$ cat src/rtl/pc_stack_pkg.sv
// Opcode definitions for the PC slice with return-address stack.
// Shared by the PC slice top and its testbench.
package pc_stack_pkg;

   typedef enum logic [1:0] {
      OP_INC  = 2'b00,
      OP_JMP  = 2'b01,
      OP_CALL = 2'b10,
      OP_RET  = 2'b11
   } op_e;

   localparam logic [1:0] OPC_INC  = 2'b00;
   localparam logic [1:0] OPC_JMP  = 2'b01;
   localparam logic [1:0] OPC_CALL = 2'b10;
   localparam logic [1:0] OPC_RET  = 2'b11;

endpackage

$ cat src/rtl/lifo_mem.sv
// Return-address LIFO: storage array plus occupancy count.
// Only count is reset; stale entries are hidden by count.
module lifo_mem
   import pc_stack_pkg::*;
#(
   parameter int WORD      = 4,
   parameter int DEPTH_LOG = 4
) (
   input  logic            clk,
   input  logic            reset,
   input  logic            push,
   input  logic            pop,
   input  logic [WORD-1:0] wdata,
   output logic [WORD-1:0] top,
   output logic            full,
   output logic            empty
);

   localparam int DEPTH = 2 ** DEPTH_LOG;

   logic [WORD-1:0]      mem [DEPTH];
   logic [DEPTH_LOG:0]   count;
   logic [DEPTH_LOG-1:0] wr_idx;
   logic [DEPTH_LOG-1:0] top_idx;

   assign wr_idx  = count[DEPTH_LOG-1:0];
   assign top_idx = wr_idx - 1'b1;
   assign top     = mem[top_idx];
   assign full    = (count == (DEPTH_LOG+1)'(DEPTH));
   assign empty   = (count == '0);

   // Storage write on push; contents are never cleared.
   always_ff @(posedge clk) begin
      if (push) begin
         mem[wr_idx] <= wdata;
      end
   end

   // Occupancy count; caller guarantees no push when full / pop when empty.
   always_ff @(posedge clk) begin
      if (reset) begin
         count <= '0;
      end else if (push) begin
         count <= count + 1'b1;
      end else if (pop) begin
         count <= count - 1'b1;
      end
   end

endmodule

$ cat src/rtl/pc_call_stack.sv
// Cascadable PC slice with CALL/RET return-address stack.
// Define PC_STACK_ERR_EN to enable the sticky stack_err flag.
module pc_call_stack
   import pc_stack_pkg::*;
#(
   parameter int WORD      = 4,
   parameter int DEPTH_LOG = 4
) (
   input  logic            clk,
   input  logic            reset,
   input  logic            execute,
   input  logic [1:0]      instruction,
   input  logic            carry_in,
   input  logic [WORD-1:0] data_in,
   input  logic            output_enable,
   output logic [WORD-1:0] address_out,
   output logic [WORD-1:0] data_out,
   output logic            carry_out,
   output logic            stack_full,
   output logic            stack_empty,
   output logic            stack_err
);

   op_e             op;
   logic [WORD-1:0] pc;
   logic [WORD-1:0] pc_inc;
   logic [WORD-1:0] pc_nxt;
   logic [WORD-1:0] top;
   logic            push;
   logic            pop;
   logic            is_call;
   logic            is_ret;

   assign op      = op_e'(instruction);
   assign pc_inc  = pc + WORD'(carry_in);
   assign is_call = execute && (op == OP_CALL);
   assign is_ret  = execute && (op == OP_RET);
   assign push    = is_call && !stack_full;
   assign pop     = is_ret && !stack_empty;

   lifo_mem #(
      .WORD      (WORD),
      .DEPTH_LOG (DEPTH_LOG)
   ) u_lifo (
      .clk   (clk),
      .reset (reset),
      .push  (push),
      .pop   (pop),
      .wdata (pc_inc),
      .top   (top),
      .full  (stack_full),
      .empty (stack_empty)
   );

   // Next-PC selection; RET on an empty stack leaves the PC alone.
   always_comb begin
      pc_nxt = pc;
      unique case (op)
         OP_INC:  pc_nxt = pc_inc;
         OP_JMP:  pc_nxt = data_in;
         OP_CALL: pc_nxt = data_in;
         OP_RET:  pc_nxt = stack_empty ? pc : top;
         default: pc_nxt = pc;
      endcase
   end

   // PC register, updated only on an execute strobe.
   always_ff @(posedge clk) begin
      if (reset) begin
         pc <= '0;
      end else if (execute) begin
         pc <= pc_nxt;
      end
   end

   assign address_out = pc;
   assign carry_out   = carry_in && (pc == '1);
   assign data_out    = (output_enable && !stack_empty) ? top : '0;

`ifdef PC_STACK_ERR_EN
   logic err_q;

   // Sticky flag for overflowing CALL or underflowing RET.
   always_ff @(posedge clk) begin
      if (reset) begin
         err_q <= 1'b0;
      end else if ((is_call && stack_full) || (is_ret && stack_empty)) begin
         err_q <= 1'b1;
      end
   end

   assign stack_err = err_q;
`else
   assign stack_err = 1'b0;
`endif

endmodule

$ cat config.mk
export PLATFORM = ihp-sg13g2
export DESIGN_NAME = pc_call_stack
export DESIGN_NICKNAME = d
export VERILOG_FILES = /design/src/rtl/pc_stack_pkg.sv /design/src/rtl/lifo_mem.sv /design/src/rtl/pc_call_stack.sv
export SDC_FILE = /design/constraint.sdc
export NUM_CORES = 1
export LEC_CHECK = 0
export ABC_AREA = 1
export BUFFER_PORTS_ARGS = -buffer_cell sg13g2_buf_1
export CAP_MARGIN = 30
export CORE_ASPECT_RATIO = 1.4
export CORE_UTILIZATION = 40
export DETAILED_ROUTE_END_ITERATION = 8
export GPL_ROUTABILITY_DRIVEN = 1
export SLEW_MARGIN = 25
export SYNTH_ARGS = -nofsm -noshare
export SYNTH_HDL_FRONTEND = slang
export SYNTH_HIERARCHICAL = 1
export SYNTH_SLANG_ARGS = --single-unit
$ cat constraint.sdc
create_clock -name clk -period 1.75 [get_ports clk]
set_input_delay 0.0875 -clock clk [delete_from_list [all_inputs] [get_ports clk]]
set_output_delay 0.0875 -clock clk [all_outputs]
set_load 0.01 [all_outputs]
* Yosys cells after proc, flatten, opt, wreduce, memory -nomap -nowiden
Memory sizes are Yosys's and may differ from the RTL's.
Cells that the tools add are included.
** Storage, ports and cells
- Flip-flop bits (word level) :: 9
- Bits in latches :: 0
- RAM bits :: 64
- ROM bits :: 0
- Memories kept :: 1
** Memory list
- u_lifo.mem :: words 16, width 4, read ports 1, clocked after Yosys merged registers in 0, wr ports 1, line lifo_mem.sv:21 : logic [WORD-1:0] mem [DEPTH];
** Operators by class
- Add/sub/neg operators :: 4
- Multiply operators :: 0
- Divide/modulo/power cells :: 0
- Order comparisons :: 0
- Equality and inequality tests :: 6
- Shifts and indexed selects :: 0
- Mux-type cells :: 7
- Bitwise gates (word level) :: 0
- Reduce and logical (&&, ||, !) cells :: 13
** Operators with widths (count)
- $pmux 4 s3 :: 1
- $mux 5 :: 2
- $mux 4 :: 2
- $logic_and 1x1->1 :: 6
- $add 5x1->5 const B :: 1
- $eq 5x5->1 const B :: 1
- $logic_not 5->1 :: 1
- $sub 5x1->5 const B :: 1
- $add 4x1->4 :: 1
- $eq 2x2->1 const B :: 2
- $eq 4x4->1 const B :: 1
- $sub 4x1->4 const B :: 1
- $eq 2x1->1 const B :: 1
- $logic_not 1->1 :: 2
- $logic_not 2->1 :: 1
- $mux 1 :: 2
- $ne 2x2->1 const B :: 1
- $reduce_and 2->1 :: 1
- $reduce_bool 2->1 :: 1
- $reduce_or 2->1 :: 1

* Longest topological paths before layout
Gate-level depths: netlist (run 1).
- Depth after elaboration :: 5
- Mapped depth :: 14
- Gate-level depth less buffers :: 13

* Hierarchy
The synthesis (run 1) kept the hierarchy.
** Modules (own cells, without submodules)
- lifo_mem :: times used 1, cells an instance 431, area each 6515.5 µm², sequential area each 3380.2 µm²
- pc_call_stack :: times used 1, cells an instance 63, area each 693.1 µm², sequential area each 196.0 µm²

* Worst setup path after synthesis (run 1)
OpenSTA, ideal clock, no wires.
- Kind :: register -> register
- From :: reg u_lifo.count[0]
- To :: reg u_lifo.count[4]
- Arrival :: 1.635 ns
- Required time :: 1.631 ns
- Path slack :: -0.004 ns
- Cell stages (with the launch flop) :: 15
- Path buffers :: 1
- Period minus slack after synthesis :: 1.754 ns
- Cells stage by stage :: dfrbpq_1 -> buf_16 -> nor2_2 -> nand2_2 -> nor2_1 -> inv_1 -> nor2b_1 -> nor4_1 -> nand2_1 -> nor2_2 -> nand2_2 -> nand2_1 -> nand3_1 -> nand2_1 -> nor2_1
** On the way
- Word-level cells in the longest chain between the ends :: 4
** RTL lines
- start: declaration :: line lifo_mem.sv:22 : logic [DEPTH_LOG:0] count;
- start signal: assignment :: line lifo_mem.sv:44 : count <= count + 1'b1;
- start signal: assignment :: line lifo_mem.sv:46 : count <= count - 1'b1;
- $eq 5x5->1 * :: line lifo_mem.sv:29 : assign full = (count == (DEPTH_LOG+1)'(DEPTH));
- net stack_full :: line pc_call_stack.sv:19 : output logic stack_full,
- $logic_not 1->1 * :: line pc_call_stack.sv:38 : assign push = is_call && !stack_full;
- $logic_and 1x1->1 * :: line pc_call_stack.sv:38
- net push :: line pc_call_stack.sv:29 : logic push;
- $mux 5 or $reduce_bool 2->1 (tied branches)
The timed path passes the listed nets; every way through them passes the cells marked *. The select of a mux whose other input is x is not followed.
A chain may end at the register's enable or synchronous reset.

* Worst setup path in the final report (run 1)
- From :: reg u_lifo.count[1]
- To :: out data_out[0]
** RTL lines
- $sub 4x1->4 :: line lifo_mem.sv:27 : assign top_idx = wr_idx - 1'b1;
- $mem_v2 16x4
- net top[0] :: line pc_call_stack.sv:28 : logic [WORD-1:0] top;
- $mux 4 :: line pc_call_stack.sv:78 : assign data_out = (output_enable && !stack_empty) ? top : '0;
- end: declaration :: line pc_call_stack.sv:17 : output logic [WORD-1:0] data_out,
The timed path passes the listed nets, and every way through them passes these cells.

==> key figures, run 1 <==
Logic synthesis
  • Post-synth top flop: dfrbpq_1
  • Yosys top cell area share: about half
  • Compound-Gate Fraction of Synth Area: between 10 and 15%
  • Largest family of logic cells by synthesized area: simple AND/OR/NAND/NOR gates
  • Ranking of synthesized cells by area: dfrbpq_1 50%, nand2_1 15%, o21ai_1 7.3%
  • Ys Warns: 4
  • Cell taking the most area after synthesis: dfrbpq_1
  • FF+latch count, synth: between 70 and 80
  • XOR/XNOR Fraction of Synth Area: less than 1%
  • Synthesized instance count: around 490
  • Cell variety after synth: 27
  • Mux contribution to synthesized area: 0%
  • Syn Std Cell Area: slightly above 0.007 mm^2
  • Post-synthesis simple-gate area fraction: between 30% and 40%
  • Mean area per synthesized cell: 14.6 um^2
  • Register area share after synthesis: 49.6%

Run status
  • Status: finished, violations left
  • Failing checks: max-fanout violations

GRT
  • Total gr overflow: 0
  • Vias in the first global route: 3421
  • Global-route wire length before repair: around 23000 um
  • Initial antenna violation count: 0
  • Tot GR Track Use: around 7%
  • Pin count of the biggest net entering global routing: 17

Critical path
  • Worst Path Arrival: 1.54 ns
  • Reg2reg end: u_lifo/mem[15][2]
  • Crit path max-delay family: buffers and inverters
  • Worst R2R Setup Slack: about 0.17 ns
  • R2R depth: 11
  • Crit path max fanout: 7
  • CP required: about 1.7 ns
  • Critical path launch point type: flip-flop
  • Levels on crit path: 13
  • Worst Path Buf+Inv: 6
  • CP max-delay cell: dfrbpq_1
  • R2R Path Start: u_lifo/count[2]
  • Setup crit end kind: output pin
  • Critical path type: flip-flop to output pin
  • Slowest Stage Delay on Critical Path: 0.19 ns
  • CP cell instances: buf_4 -> buf_4 -> buf_4 -> nand2_2 -> inv_1 -> nand2_1 -> nor2b_1 -> nand2_1 -> nand3_1 -> nand2_1 -> inv_1 -> nor3_1 -> buf_2
  • Crit path capture: data_out[0]
  • Critical path launch point: u_lifo/count[1]

Clock tree
  • CTS H-tree depth: 4
  • CTS tree: built
  • Clock transition at path regs: about 0.030 ns
  • Num CTS Buffers: 17
  • Clock buffer depth: 2
  • CTS sink count: between 70 and 80
  • Clk root buf: buf_8
  • Worst-Skew Late Latency: roughly 0.30 ns

STA
  • Pins over their fanout limit: 1
  • Slew HR: approximately nine tenths
  • Tcrit/Tclk final: just over 90%
  • Final Hold Fails: 0
  • Max Freq: slightly above 0.6 GHz
  • Min Clock Period, post-route: ~1.6 ns
  • Final setup skew: around 0.0063 ns
  • Final setup violation count: 0
  • Setup Total Neg Slack: 0 ns
  • Final-report max-slew violation count: 0
  • Unrepaired setup endpoints after global routing: yes
  • Slew @ Worst Pin: between 0.2 and 0.3 ns

Route
  • Starting DRT DRC Count: around 240
  • Routed WL per cell: approximately 23 um
  • DR vias: between 3000 and 4000
  • Detailed Route WL: ~14000 um
  • Initial DRT Pass Iterations: 4
  • DRC: 0
  • DRT antenna net count: 0
  • Vias/cell: 5.68

Floorplanning
  • Die height: around 190 um
  • Tap cells: 0
  • Row cnt: between 40 and 50
  • DIE AREA: between 0.02 and 0.03 mm^2
  • Initial Utilization: 41.2%
  • I/O pins: 23
  • Die W: roughly 150 um
  • Core ar.: around 0.017 mm^2

Power
  • Power Total: ~5.3 mW
  • Leak pwr: about 590 nW
  • Pwr dens: approximately 600 mW/mm^2
  • VDD IR max: 6400 uV

Placement
  • Area post-placement: between 0.007 and 0.008 mm^2
  • Post-DP HPWL: roughly 11000 um
  • IO Port Bufs: 21
  • RePlAce Congestion: slightly below 0.5
  • Placed insts: 600

Finish
  • Leading cell types in the layout, fill and taps excluded: 144 x nand2_1, 73 x dfrbpq_1, 73 x tiehi
  • N_diodes: 0
  • Final cell count without fillers: 629
  • Fill count: 1032
  • Commonest non-fill, non-tap cell in the layout: nand2_1
  • P&R area growth vs syn: 21.6%
  • Share of cells above drive strength 1: between 10% and 20%
  • Fin nets: between 600 and 700
  • Final core utilization: roughly 50%
  • Post-route cell area: roughly 0.0088 mm^2

Worst hold path
  • Hold Crit Class: input port to flip-flop

Flow run
  • Max-Cap Viols: 0
-- worst register-to-register path, stage by stage (launching register included) --
cell and delay, ns:
dfrbpq_1 0.24, inv_2 0.08, nand2_2 0.06, nor2_1 0.04, inv_1 0.05, nor2b_1 0.06, nor4_2 0.22, nand2_1 0.15
nor2_2 0.18, nand2_2 0.13, buf_1 0.14, o21ai_1 0.10
-- sequential cells by signal, indices dropped and copies added (netlist names) --
name	cells
u_lifo/count	5
u_lifo/mem	64
address_out	4
-- worst min-delay path by stage --
stage | cells after the start | from | slack (ns) | to
finish | 3 | data_in[0] | 0.02 | address_out[0]
global route | 3 | data_in[0] | 0.002 | address_out[0]
CTS | 3 | data_in[0] | 0.003 | address_out[0]
detailed placement | 2 | u_lifo/mem[1][0] | 0.28 | u_lifo/mem[1][0]
global placement | 2 | u_lifo/mem[12][0] | 0.28 | u_lifo/mem[12][0]
floorplan | 1 | reset | 0.14 | u_lifo/count[1]
-- kinds of logic (layout without fill, tap and decap cells) --
logic type                Yosys count  in the layout
and+or+nand+nor                   282            282
AOI/OAI and AO/OA                  85             85
DFF                                73             73
buffers and inverters              48            112
other                               3             74
xor gates and xnor gates            3              3
-- repair_timing --
action                                  4_1_cts  5_1_grt
pin swaps                                     0        4
endpoints found under the hold margin         1        0
endpoints found under the setup margin        4        9
setup buffers                                 0        4
hold buffers                                  1        0
resized for setup                             8       17
-- power by group --
part	internal [mW]	switching [mW]
logic	0.265	0.475
registers	2.51	0.0720
clock network	1.38	0.575
total	4.16	1.12
-- cell type report --
class / count / area [um^2] / area share, %
clock buffer: 17 / 749 / 8.55
clock inverter: 7 / 38.1 / 0.435
inverter: 31 / 207 / 2.36
multi-input combinational: 370 / 3140 / 35.8
sequential: 73 / 3580 / 40.8
tie: 74 / 537 / 6.13
timing repair buffer: 57 / 521 / 5.94
-- synth_stat cells (3+ instances only) --
| master | number |
|---|---|
| nand2_1 | 145 |
| a21oi_1 | 26 |
| nor2_2 | 9 |
| nor2_1 | 37 |
| and2_1 | 3 |
| nor3_1 | 6 |
| inv_1 | 24 |
| o21ai_1 | 58 |
| buf_8 | 3 |
| nand2_2 | 16 |
| nand3_1 | 41 |
| nand3b_1 | 5 |
| inv_2 | 5 |
| buf_16 | 3 |
| dfrbpq_1 | 73 |
| nor2b_1 | 14 |
| xnor2_1 | 3 |
| buf_1 | 9 |
-- per-stage QoR --
step / setup WS, ns / hold slack, ns
final: 0.126 / 0.0205
after detailed placement: 0.143 / 0.282
after global placement: 0.158 / 0.278
after floorplan: 0.210 / 0.140
after global routing: -0.0125 / 0.00155
after CTS: 0.00345 / 0.00306
-- layer usage --
layer	global-route usage, %	up-vias	share of wire, %	wire length (um)
Metal3	9.63	107	39	5610
Metal1	-	1853	-	-
Metal4	0.401	2	6.3	908
Metal5	0	-	0.070	10
Metal2	19.7	1613	54	7770
(Power assumes the default switching activity.)
==> run 2: changes to the inputs <==
--- a/config.mk
+++ b/config.mk
@@ -6,11 +6,11 @@
 export NUM_CORES = 1
 export LEC_CHECK = 0
 export ABC_AREA = 1
-export BUFFER_PORTS_ARGS = -buffer_cell sg13g2_buf_1
 export CAP_MARGIN = 30
 export CORE_ASPECT_RATIO = 1.4
 export CORE_UTILIZATION = 40
 export DETAILED_ROUTE_END_ITERATION = 8
+export DONT_BUFFER_PORTS = 1
 export GPL_ROUTABILITY_DRIVEN = 1
 export SLEW_MARGIN = 25
 export SYNTH_ARGS = -nofsm -noshare
==> constraint.sdc (replaced) <==
create_clock -name clk -period 1.75 [get_ports clk]
set_input_delay 0.35 -clock clk [delete_from_list [all_inputs] [get_ports clk]]
set_output_delay 0.35 -clock clk [all_outputs]
set_load 0.01 [all_outputs]
==> key figures, run 2 (same netlist as run 1, synthesis figures left out) <==
Placement
  • Placed insts: 580
  • IO Port Bufs: 0
  • RePlAce Congestion: just over 0.5
  • Post-DP HPWL: between 10000 and 15000 um

Run status
  • Failing checks: max-fanout violations
  • Status: finished, violations left

Route
  • DRC: 0
  • Routed WL per cell: 22.5 um
  • Initial DRT Pass Iterations: 4
  • Starting DRT DRC Count: 221
  • DR vias: 3546
  • Detailed Route WL: between 10000 and 15000 um
  • Vias/cell: about 5.7
  • DRT antenna net count: 0

Worst hold path
  • WHS Path Cells: 1
  • Worst Hold Path EP: u_lifo/count[1]
  • Hold Crit Class: input port to flip-flop
  • Worst hold start: reset

Finish
  • P&R area growth vs syn: 21.6%
  • N_diodes: 0
  • Number of flip-flops in the largest register: 64
  • Reg with most FFs: u_lifo/mem
  • Final cell count without fillers: ~620
  • Fin nets: about 620
  • Commonest non-fill, non-tap cell in the layout: nand2_1
  • Final core utilization: between 50% and 60%
  • Share of cells above drive strength 1: a little over an eighth
  • Leading cell types in the layout, fill and taps excluded: 136 x nand2_1, 73 x tiehi, 70 x dfrbpq_1

STA
  • Final setup skew: ~0.015 ns
  • Final Hold Fails: 0
  • Slew HR: between 80% and 90%
  • Hold slack: about 0.12 ns
  • Final-report max-slew violation count: 0
  • Unrepaired setup endpoints after global routing: yes
  • Slew @ Worst Pin: approximately 0.28 ns
  • Min Clock Period, post-route: between 1.5 and 2 ns
  • Tcrit/Tclk final: 97.2%
  • Pins over their fanout limit: 1
  • Final setup violation count: 0
  • Max Freq: 0.588 GHz

Critical path
  • R2R depth: 10
  • Crit path max fanout: 6
  • Setup crit end kind: output pin
  • Critical path type: flip-flop to output pin
  • CP required: 1.40 ns
  • R2R Path Start: u_lifo/count[0]
  • Worst R2R Setup Slack: 0.24 ns
  • Reg2reg end: address_out[0]
  • Critical path launch point type: flip-flop
  • Worst Path Arrival: around 1.4 ns

Floorplanning
  • I/O pins: 23
  • Initial Utilization: between 40% and 50%
  • Core ar.: 0.0175 mm^2
  • Die W: 148 um
  • Tap cells: 0
  • Die height: a little under 200 um
  • DIE AREA: 0.0288 mm^2
  • Row cnt: just over 40

Clock tree
  • Clock transition at path regs: ~0.03 ns
  • Worst-Skew Late Latency: ~0.30 ns
  • CTS sink count: 73
  • Num CTS Buffers: 17
  • Clock buffer depth: 2
  • Clk root buf: buf_8
  • CTS H-tree depth: 4
  • CTS tree: built
  • Hold-fix buffers, CTS: 0

Power
  • Sw Share: roughly a fifth
  • Pwr dens: slightly above 600 mW/mm^2
  • Leak pwr: 588 nW
  • Switching power: 1.11 mW
  • VDD IR max: approximately 27000 uV
  • Combinational share of power: between 10 and 15%
  • Clk network pwr share: a little over a third
  • Power Internal: ~4.2 mW
  • Sequential cell fraction of total power: 49.0%

GRT
  • Tot GR Track Use: 6.80%
  • Pin count of the biggest net entering global routing: 17
  • Initial antenna violation count: 0
  • Vias in the first global route: 3370
  • Global-route wire length before repair: between 20000 and 25000 um
  • Total gr overflow: 0

Flow run
  • Max-Cap Viols: 0
-- run 2: cell count changes in the layout (fill, tap and decap cells not counted), sizes merged --
cell	delta
dlygate4sd3	-1
buf	-11
-- run 2: final cells by class --
cell class	count	area (um^2)
clock buffers	17	749
clock inverters	7	38.1
fillers	1036	8720
inverters	31	209
multi-input cells	370	3190
flip-flops and latches	73	3580
tie cells	74	537
repair buffers	45	463
-- run 2: repair_timing --
action	in CTS	in global routing
setup buffers	1	12
cloned	0	0
setup endpoints to repair	4	16
resized for setup	14	29
pin swaps	2	15
-- run 2: worst max-delay path by stage --
| stage | startpoint | end | slack (ns) | depth (start not counted) |
|---|---|---|---|---|
| 2_1_floorplan | u_lifo/count[0] | u_lifo/count[4] | 0.21 | 14 |
| 3_3_place_gp | u_lifo/count[0] | data_out[1] | 0.14 | 10 |
| 3_5_place_dp | u_lifo/count[0] | u_lifo/mem[3][1] | 0.08 | 10 |
| 4_1_cts | u_lifo/count[0] | data_out[0] | 0.0003 | 10 |
| 5_1_grt | u_lifo/count[0] | data_out[2] | -0.03 | 10 |
| 6_report | u_lifo/count[0] | data_out[2] | 0.05 | 10 |
-- run 2: per-layer routing --
layer | track usage (%) | vias to the layer above | wire [um]
Metal3 | 9.62 | 100 | 5540
Metal1 | - | 1835 | -
Metal4 | 0.626 | 0 | 843
Metal2 | 18.0 | 1611 | 7490
Metal5 | 0 | - | 0
-- run 2: power groups by stage --
| stage | combinational (mW) | clock (mW) | sequential (mW) |
|---|---|---|---|
| floorplan | 0.560 | 0 | 2.59 |
| global placement | 0.639 | 0 | 2.61 |
| detailed placement | 0.652 | 0 | 2.61 |
| CTS | 0.685 | 1.97 | 2.59 |
| global route | 0.852 | 2.04 | 2.61 |
| finish | 0.763 | 1.94 | 2.59 |
-- run 2: critical path: stages (launching register included) --
cell and delay, ns:
dfrbpq_2 0.22, nor2_2 0.12, buf_2 0.11, inv_2 0.04, nand2_2 0.06, buf_1 0.08, nand2_1 0.08, nand2_1 0.05
nand3_1 0.09, nand2_2 0.05, and3_1 0.15
-- run 2: metrics by stage --
step	cell area (um^2)	power (mW)	setup WS [ns]	TNS (ns)
after global routing	8760	5.50	-0.0290	-0.102
final	8760	5.29	0.0493	0
after CTS	8530	5.25	0.000301	0
after global placement	7680	3.25	0.140	0
after floorplan	7730	3.15	0.210	0
after detailed placement	7680	3.26	0.0814	0
==> run 3: changes to the inputs <==
==> constraint.sdc (replaced) <==
create_clock -name clk -period 1.75 [get_ports clk]
set_input_delay 0.0875 -clock clk [delete_from_list [all_inputs] [get_ports clk]]
set_output_delay 0.0875 -clock clk [all_outputs]
set_load 0.01 [all_outputs]
==> key figures, run 3 (same netlist as run 1, synthesis figures left out) <==
Floorplanning
  • Row cnt: ~40
  • Initial Utilization: between 40% and 50%
  • I/O pins: 23
  • Die height: approximately 190 um
  • Die W: 148 um
  • Tap cells: 0
  • Core ar.: between 0.015 and 0.02 mm^2
  • DIE AREA: between 0.02 and 0.03 mm^2

Finish
  • P&R area growth vs syn: 19.4%
  • Share of cells above drive strength 1: ~11%
  • N_diodes: 0
  • Leading cell types in the layout, fill and taps excluded: 144 x nand2_1, 73 x dfrbpq_1, 73 x tiehi
  • Fin nets: 616
  • Post-route cell area: 0.00860 mm^2
  • Commonest non-fill, non-tap cell in the layout: nand2_1
  • Number of flip-flops in the largest register: between 60 and 70
  • Reg with most FFs: u_lifo/mem
  • Fill count: roughly 1100

Placement
  • Area post-placement: a little under 0.008 mm^2
  • IO Port Bufs: 0
  • Post-DP HPWL: roughly 11000 um
  • RePlAce Congestion: about 0.45

STA
  • Min Clock Period, post-route: around 1.6 ns
  • Final-report max-slew violation count: 0
  • Unrepaired setup endpoints after global routing: no
  • Final Hold Fails: 0
  • Tcrit/Tclk final: between 90% and 100%
  • Final setup skew: around 0.0067 ns
  • Slew HR: between 80% and 90%
  • Setup Total Neg Slack: 0 ns
  • Max Freq: just over 0.6 GHz
  • Slew @ Worst Pin: around 0.28 ns
  • Pins over their fanout limit: 1
  • Final setup violation count: 0

Power
  • Pwr dens: between 600 and 700 mW/mm^2
  • Leak pwr: between 500 and 600 nW
  • VDD IR max: 6260 uV

Critical path
  • Worst R2R Setup Slack: 0.19 ns
  • Worst Path Arrival: between 1.5 and 2 ns
  • Crit path max fanout: 8
  • Critical path launch point type: flip-flop
  • Critical path type: flip-flop to output pin
  • CP required: roughly 1.7 ns
  • Setup crit end kind: output pin

GRT
  • Tot GR Track Use: under 10%
  • Global-route wire length before repair: roughly 22000 um
  • Initial antenna violation count: 0
  • GR Util Metal3: under 10%
  • Total gr overflow: 0
  • Metal4 usage: 0.577%
  • GRT Metal2 Usage: 19.2%
  • Vias in the first global route: about 3400
  • Pin count of the biggest net entering global routing: 17
  • Grt peak-use layer: Metal2

Clock tree
  • Clock transition at path regs: roughly 0.030 ns
  • CTS sink count: 73
  • Worst-Skew Late Latency: 0.30 ns
  • Post-CTS Setup Repair Bufs: 0
  • Clock buffer depth: 2
  • Num CTS Buffers: 17
  • CTS tree: built
  • CTS H-tree depth: 4
  • Clk root buf: buf_8

Route
  • Routed WL per cell: roughly 23 um
  • Initial DRT Pass Iterations: 4
  • DR vias: 3474
  • Vias/cell: around 5.7
  • Detailed Route WL: roughly 14000 um
  • DRC: 0
  • DRT antenna net count: 0
  • Starting DRT DRC Count: roughly 180

Run status
  • Failing checks: max-fanout violations
  • Status: finished, violations left

Flow run
  • Max-Cap Viols: 0

Worst hold path
  • Hold Crit Class: input port to flip-flop
run 3: cell types whose count changed in the layout (fill, tap and decap cells not counted):
| cell | delta |
|---|---|
| nand2_2 | -8 |
| nand2_1 | +8 |
| inv_1 | +1 |
| dlygate4sd3_1 | +4 |
| buf_2 | +4 |
| buf_8 | -6 |
| dfrbpq_1 | +3 |
| nor2_1 | +2 |
| nor2_2 | -2 |
| inv_4 | -1 |
| dfrbpq_2 | -3 |
| buf_1 | -8 |
| buf_4 | -1 |
run 3: path summary, 6_finish.rpt:
path                         start                to  cells after the start
hold / removal          data_in[3]    address_out[3]                      3
setup reg to reg   u_lifo/count[2]  u_lifo/mem[0][3]                     10
hold reg to reg   u_lifo/mem[0][1]  u_lifo/mem[0][1]                      2
setup / recovery   u_lifo/count[1]       data_out[0]                     11
run 3: layout make-up:
type                    instances  area [um^2]  share of cell area (%)
multi-input cells             370         3150                    36.6
repair buffers                 38          350                    4.07
clock buffers                  17          749                    8.71
flip-flops and latches         73         3580                    41.6
tie cells                      74          537                    6.24
clock inverters                 7         38.1                   0.443
inverters                      31          203                    2.36
run 3: stage by stage:
step / setup WS, ns / instances / power, mW / utilization, % / hold WS [ns]
floorplan: 0.210 / 565 / 3.15 / - / 0.140
global placement: 0.177 / 582 / 3.26 / 44.0 / 0.162
detailed placement: 0.170 / 582 / 3.27 / 44.0 / 0.161
CTS: 0.0343 / 610 / 5.25 / 49.0 / 0.0315
global route: 0.00229 / 610 / 5.44 / 49.2 / 0.0264
finish: 0.140 / 610 / 5.24 / 49.2 / 0.0471
run 3: power by group:
part           internal [mW]  switching [mW]
Sequential              2.51          0.0707
Combinational          0.228           0.476
Clock                   1.38           0.573
run 3: layer usage:
metal / vias up / wire length (um) / part of all wire (%)
Metal1: 1815 / - / -
Metal2: 1545 / 7850 / 56
Metal3: 114 / 5450 / 39
Metal4: 0 / 826 / 5.8
Metal5: - / 0 / 0
run 3: critical path: stages (launching register included):
cell	delay, ns
dfrbpq_1	0.19
buf_2	0.13
buf_2	0.15
buf_2	0.15
nand3_1	0.10
nand2_1	0.05
nor2_1	0.05
nand2_1	0.04
nand3_1	0.09
nand2_1	0.09
inv_1	0.06
nor3_2	0.13
run 3: what timing repair did:
action	4_1_cts	5_1_grt
endpoints found under the setup margin	4	12
resized for setup	9	7
pin swaps	0	0
hold buffers	4	0
hold endpoints to repair	9	0
